### src/rtl/switch_pulse_monitor_if.sv
// switch_pulse_monitor_if: control, limit and result signals of the pulse monitor
interface switch_pulse_monitor_if #(parameter int N = 4);
    logic         en;
    logic         pulse_in;
    logic [N-1:0] min_width;
    logic [N-1:0] max_width;
    logic [N-1:0] width;
    logic [N-1:0] period;
    logic         valid;
    logic         err_short;
    logic         err_long;
    logic         overflow;
    modport master (
        output en, pulse_in, min_width, max_width,
        input  width, period, valid, err_short, err_long, overflow
    );
    modport slave (
        input  en, pulse_in, min_width, max_width,
        output width, period, valid, err_short, err_long, overflow
    );
endinterface

### src/rtl/switch_pulse_monitor.sv
// switch_pulse_monitor: measures high width and period of a looped-back switch pulse and checks width limits
module switch_pulse_monitor #(
    parameter int N           = 4,
    parameter int SYNC_STAGES = 2
) (
    input logic                  clk,
    input logic                  reset,
    switch_pulse_monitor_if.slave bus
);
    typedef enum logic [1:0] {IDLE, HIGH, LOW} state_t;
    localparam logic [N-1:0] ONE = {{(N-1){1'b0}}, 1'b1};
    state_t                 state;
    logic [SYNC_STAGES-1:0] sync;
    logic                   s_d;
    logic [N-1:0]           w_cnt, p_cnt, width_lat;
    logic                   ovf;
    logic                   s, rise, w_max, p_max;
    logic [N-1:0]           w_sat, p_sat;
    assign s     = sync[SYNC_STAGES-1];
    assign rise  = s & ~s_d;
    assign w_max = &w_cnt;
    assign p_max = &p_cnt;
    assign w_sat = w_max ? w_cnt : w_cnt + ONE;
    assign p_sat = p_max ? p_cnt : p_cnt + ONE;
    // Synchroniser chain and one-cycle delayed copy for edge detection; runs regardless of en
    always_ff @(posedge clk) begin
        if (reset) begin
            sync <= '0;
            s_d  <= 1'b0;
        end else begin
            sync <= {sync[SYNC_STAGES-2:0], bus.pulse_in};
            s_d  <= s;
        end
    end
    // Measurement FSM: counters run rise-to-rise, results and flags publish on the closing rise
    always_ff @(posedge clk) begin
        if (reset) begin
            state         <= IDLE;
            w_cnt         <= '0;
            p_cnt         <= '0;
            width_lat     <= '0;
            ovf           <= 1'b0;
            bus.width     <= '0;
            bus.period    <= '0;
            bus.valid     <= 1'b0;
            bus.err_short <= 1'b0;
            bus.err_long  <= 1'b0;
            bus.overflow  <= 1'b0;
        end else begin
            bus.valid     <= 1'b0;
            bus.err_short <= 1'b0;
            bus.err_long  <= 1'b0;
            bus.overflow  <= 1'b0;
            if (!bus.en) begin
                state     <= IDLE;
                w_cnt     <= '0;
                p_cnt     <= '0;
                width_lat <= '0;
                ovf       <= 1'b0;
            end else begin
                case (state)
                    IDLE: if (rise) begin
                        w_cnt <= ONE;
                        p_cnt <= ONE;
                        ovf   <= 1'b0;
                        state <= HIGH;
                    end
                    HIGH: if (s) begin
                        w_cnt <= w_sat;
                        p_cnt <= p_sat;
                        ovf   <= ovf | w_max | p_max;
                    end else begin
                        width_lat <= w_cnt;
                        p_cnt     <= p_sat;
                        ovf       <= ovf | p_max;
                        state     <= LOW;
                    end
                    LOW: if (rise) begin
                        bus.width     <= width_lat;
                        bus.period    <= p_cnt;
                        bus.err_short <= width_lat < bus.min_width;
                        bus.err_long  <= width_lat > bus.max_width;
                        bus.overflow  <= ovf;
                        bus.valid     <= 1'b1;
                        w_cnt         <= ONE;
                        p_cnt         <= ONE;
                        ovf           <= 1'b0;
                        state         <= HIGH;
                    end else begin
                        p_cnt <= p_sat;
                        ovf   <= ovf | p_max;
                    end
                    default: state <= IDLE;
                endcase
            end
        end
    end
endmodule

### src/flat_wrapper.sv
// flat-port wrapper written by rule: the top's interface ports become plain ports
module switch_pulse_monitor_flat 
#(
    parameter int N           = 4,
    parameter int SYNC_STAGES = 2
)
  (clk, reset, bus_en, bus_pulse_in, bus_min_width, bus_max_width, bus_width, bus_period, bus_valid, bus_err_short, bus_err_long, bus_overflow);
  switch_pulse_monitor_if #(.N(N)) bus_i ();
  input logic clk;
  input logic reset;
  input wire logic [$bits(bus_i.en)-1:0] bus_en;
  input wire logic [$bits(bus_i.pulse_in)-1:0] bus_pulse_in;
  input wire logic [$bits(bus_i.min_width)-1:0] bus_min_width;
  input wire logic [$bits(bus_i.max_width)-1:0] bus_max_width;
  output wire logic [$bits(bus_i.width)-1:0] bus_width;
  output wire logic [$bits(bus_i.period)-1:0] bus_period;
  output wire logic [$bits(bus_i.valid)-1:0] bus_valid;
  output wire logic [$bits(bus_i.err_short)-1:0] bus_err_short;
  output wire logic [$bits(bus_i.err_long)-1:0] bus_err_long;
  output wire logic [$bits(bus_i.overflow)-1:0] bus_overflow;
  assign bus_i.en = bus_en;
  assign bus_i.pulse_in = bus_pulse_in;
  assign bus_i.min_width = bus_min_width;
  assign bus_i.max_width = bus_max_width;
  assign bus_width = bus_i.width;
  assign bus_period = bus_i.period;
  assign bus_valid = bus_i.valid;
  assign bus_err_short = bus_i.err_short;
  assign bus_err_long = bus_i.err_long;
  assign bus_overflow = bus_i.overflow;
  switch_pulse_monitor #(.N(N), .SYNC_STAGES(SYNC_STAGES)) u_core (.clk(clk), .reset(reset), .bus(bus_i));
endmodule
### config.mk
export PLATFORM = ihp-sg13g2
export DESIGN_NAME = switch_pulse_monitor_flat
export DESIGN_NICKNAME = d
export VERILOG_FILES = /design/src/rtl/switch_pulse_monitor_if.sv /design/src/rtl/switch_pulse_monitor.sv /design/src/flat_wrapper.sv
export SDC_FILE = /design/constraint.sdc
export NUM_CORES = 1
export LEC_CHECK = 0
export BUFFER_PORTS_ARGS = -buffer_cell sg13g2_buf_4
export CAP_MARGIN = 20
export CORE_MARGIN = 24
export CORE_UTILIZATION = 60
export DETAILED_ROUTE_END_ITERATION = 8
export HOLD_SLACK_MARGIN = 0.1
export PLACE_DENSITY = 0.94
export RECOVER_POWER = 50
export SLEW_MARGIN = 20
export SYNTH_ARGS = -nofsm -noshare
export SYNTH_HDL_FRONTEND = slang
export SYNTH_SLANG_ARGS = --single-unit
### constraint.sdc
create_clock -name clk -period 2.25 [get_ports clk]
set_input_delay 0.225 -clock clk [delete_from_list [all_inputs] [get_ports clk]]
set_output_delay 0.225 -clock clk [all_outputs]
set_load 0.02 [all_outputs]
==> results.sh <==
export IMPL_status="complete, no violations"
export IMPL_syn_inst=161
export IMPL_io_buffer_count=23
export IMPL_design_area_um2=3181
export IMPL_grt_overflow_total=0
export IMPL_clkSinkCount=30
export IMPL_die_w_um=115.3
export IMPL_crit_type="reg -> reg"
export IMPL_fillers=207
export IMPL_hold_viol=0
export IMPL_start_util=0.6290
export IMPL_maxCapViolations=0
export IMPL_cts_root_buf="buf_2"
export IMPL_synth_top_area_frac=0.5411
export IMPL_synthMuxAreaShare=0.006680
export IMPL_hold_depth=2
export IMPL_reg2reg_to="u_core.p_cnt[2]$_SDFFE_PP0P_"
export IMPL_peakVddDrop_mv=1.348
export IMPL_synth_simple_area_share=0.2345
export IMPL_dr_wl_metal3_um=1832
export IMPL_area_growth_pct=17.10
export IMPL_via_count=1282
export IMPL_first_pass_iters=4
export IMPL_rr_startpoint="u_core.state[0]$_SDFFE_PP0P_"
export IMPL_synthFlopType="dfrbpq_1"
export IMPL_dpl_cell_area_um2=3188
export IMPL_cts_setup_buffers=0
export IMPL_synth_compound_area_frac=0.1523
export IMPL_crit_fanout=8
export IMPL_setup_viol=0
export IMPL_ys_seq_area_frac=0.5411
export IMPL_synth_comb_area_leader="simple AND/OR/NAND/NOR gates"
export IMPL_r2r_slack_ps=1060
export IMPL_htreeDepth=3
export IMPL_grt_total_usage=0.05186
export IMPL_yosys_cell_count_top_type="dfrbpq_1"
export IMPL_die_area_um2=13290
export IMPL_synth_cell_types=24
export IMPL_r2r_cells=5
export IMPL_setup_ws_ps=1062
export IMPL_cts_tree="done"
export IMPL_clock_fmax_mhz=841.6
export IMPL_end_kind="flip-flop"
export IMPL_dr_wl_metal4_um=261
export IMPL_clock_latency_ps=220
export IMPL_cts_clk_slew_worst_paths_ps=50
export IMPL_seqCellArea_um2=1470
export IMPL_drcViolationCount=0
export IMPL_slew_limit_headroom=0.8854
export IMPL_synth_area_um2=2716
export IMPL_antenna_cells=0
export IMPL_grt_max_degree=9
export IMPL_period_minus_slack_ps=1188
export IMPL_critPathLaunchType="flip-flop"
export IMPL_final_cells=224
export IMPL_critPathLaunch="u_core.state[0]$_SDFFE_PP0P_"
export IMPL_endpoint="u_core.p_cnt[2]$_SDFFE_PP0P_"
export IMPL_drt_iter0_markers=157
export IMPL_drive_gt1_frac=0.09375
export IMPL_layout_nets=236
export IMPL_drtAntennaViolNets=0
export IMPL_p_per_area_nw_per_um2=301.5
export IMPL_synth_common_cells="dfrbpq_1, nand2b_1, a21oi_1, o21ai_1, nand2_1"
export IMPL_synth_xor_area_frac=0
export IMPL_die_h_um=115.3
export IMPL_post_cts_resized=0
export IMPL_postCtsHoldBufs=0
export IMPL_drv_fanout=0
export IMPL_tap_cell_count=0
export IMPL_post_route_period_util=0.5281
export IMPL_num_rows=17
export IMPL_avgRoutedWirePerCell_um=21.01
export IMPL_viasPerCell=5.723
export IMPL_hpwlAfterDp_um=3802
export IMPL_worst_slew_pin_slew_ps=287.4
export IMPL_yosys_area_top_type="dfrbpq_1"
export IMPL_tns_ps=0
export IMPL_cts_made_buffers=9
export IMPL_cellLeakagePower_nw=84.13
export IMPL_io_pins=24
export IMPL_ys_warn_count=1
export IMPL_placed_cells=213
export IMPL_slew_viol_final=0
export IMPL_wirelength_metal2_um=2612
export IMPL_place_congestion=0.5236
export IMPL_core_region_area_um2=4318
export IMPL_syn_area_per_cell_um2=16.87
export IMPL_synth_seq_cells=30
export IMPL_critPathRequiredTime_ps=2330
export IMPL_clock_path_buffers=2
export IMPL_min_path_type="in -> reg"
export IMPL_multi_input_area_um2=1063
export IMPL_grt_pass1_vias=1271
export IMPL_pre_cts_ws_ps=1092
export IMPL_ys_top_cells_by_area="dfrbpq_1, nand2b_1, a21oi_1, o21ai_1, nand2_1"
export IMPL_grt_pass1_wl_um=7790
export IMPL_cp_arrival_ps=1270
export IMPL_antenna_found_initial=0
export IMPL_rsz0062_at_grt="false"
export IMPL_wirelength_um=4706
export IMPL_clock_skew_ps=7.504
per-stage QoR:
step	utilization	hold WS (ps)	total power, mW
CTS	0.7597	133.1	0.9640
global route	0.7366	120.6	0.9923
finish	0.7366	151.3	0.9590
global placement	0.7382	249.0	0.7694
floorplan	-	246.4	0.7574
detailed placement	0.7382	253.1	0.7711
critical path, cell delays in order, from the launching register on:
cell	delay [ps]
dfrbpq_1	190
buf_1	130
nand2b_2	150
o21ai_1	260
nand3_1	150
a221oi_1	170
cells in the final DEF (no fill, tap or decap), drive strengths merged, types with 3 or more instances in the layout:
cell type  Yosys  final
nor2b         11     11
buf            6     38
dfrbpq        30     30
nand2b        22     22
o21ai         15     15
nor3           3      3
tiehi          1     30
nand2         14     14
a221oi         6      6
and2           5      5
nand3          6      6
a21oi         17     17
nor2           8      8
inv           10     12
power breakdown:
| part | total (mW) | internal, mW | switching, mW |
|---|---|---|---|
| Combinational | 0.0378 | 0.0166 | 0.0211 |
| Sequential | 0.724 | 0.722 | 0.00191 |
| Clock | 0.197 | 0.0809 | 0.117 |
logic make-up (layout without fill, tap and decap cells):
family | Yosys count | count (layout)
simple gates | 72 | 72
compound gates | 41 | 41
flops | 30 | 30
buf+inv | 16 | 50
other cells | 1 | 30
mux | 1 | 1
cell type report:
class                           count  area share
Clock inverter                      2    0.003423
Timing Repair Buffer               29     0.08899
Multi-Input combinational cell    114      0.3343
Sequential cell                    30      0.4621
Tie cell                           30     0.06845
Inverter                           10     0.01711
Clock buffer                        9     0.02567
per-layer routing:
| metal | part of all wire | up-vias | global-route usage |
|---|---|---|---|
| Metal1 | - | 661 | - |
| Metal2 | 0.56 | 564 | 0.1418 |
| Metal3 | 0.39 | 57 | 0.07364 |
| Metal4 | 0.055 | 0 | 0.0003433 |
| Metal5 | 0 | - | 0 |
worst min path at each step:
stage          slack [ps]                      start                                to
2_1_floorplan         250  u_core.sync[0]$_SDFF_PP0_         u_core.sync[1]$_SDFF_PP0_
3_3_place_gp          250  u_core.sync[0]$_SDFF_PP0_         u_core.sync[1]$_SDFF_PP0_
3_5_place_dp          250  u_core.sync[0]$_SDFF_PP0_         u_core.sync[1]$_SDFF_PP0_
4_1_cts               130                      reset  u_core.bus.width[1]$_SDFFE_PP0P_
5_1_grt               120               bus_pulse_in         u_core.sync[0]$_SDFF_PP0_
6_report              150               bus_pulse_in         u_core.sync[0]$_SDFF_PP0_
state kept, by name (all words and copies together), names as in the netlist, 2 cells and up:
signal	cells
u_core.bus.width	4
u_core.bus.period	4
u_core.w_cnt	4
u_core.sync	2
u_core.width_lat	4
u_core.p_cnt	4
u_core.state	2
Note: power is estimated with default switching activity, not from simulation.
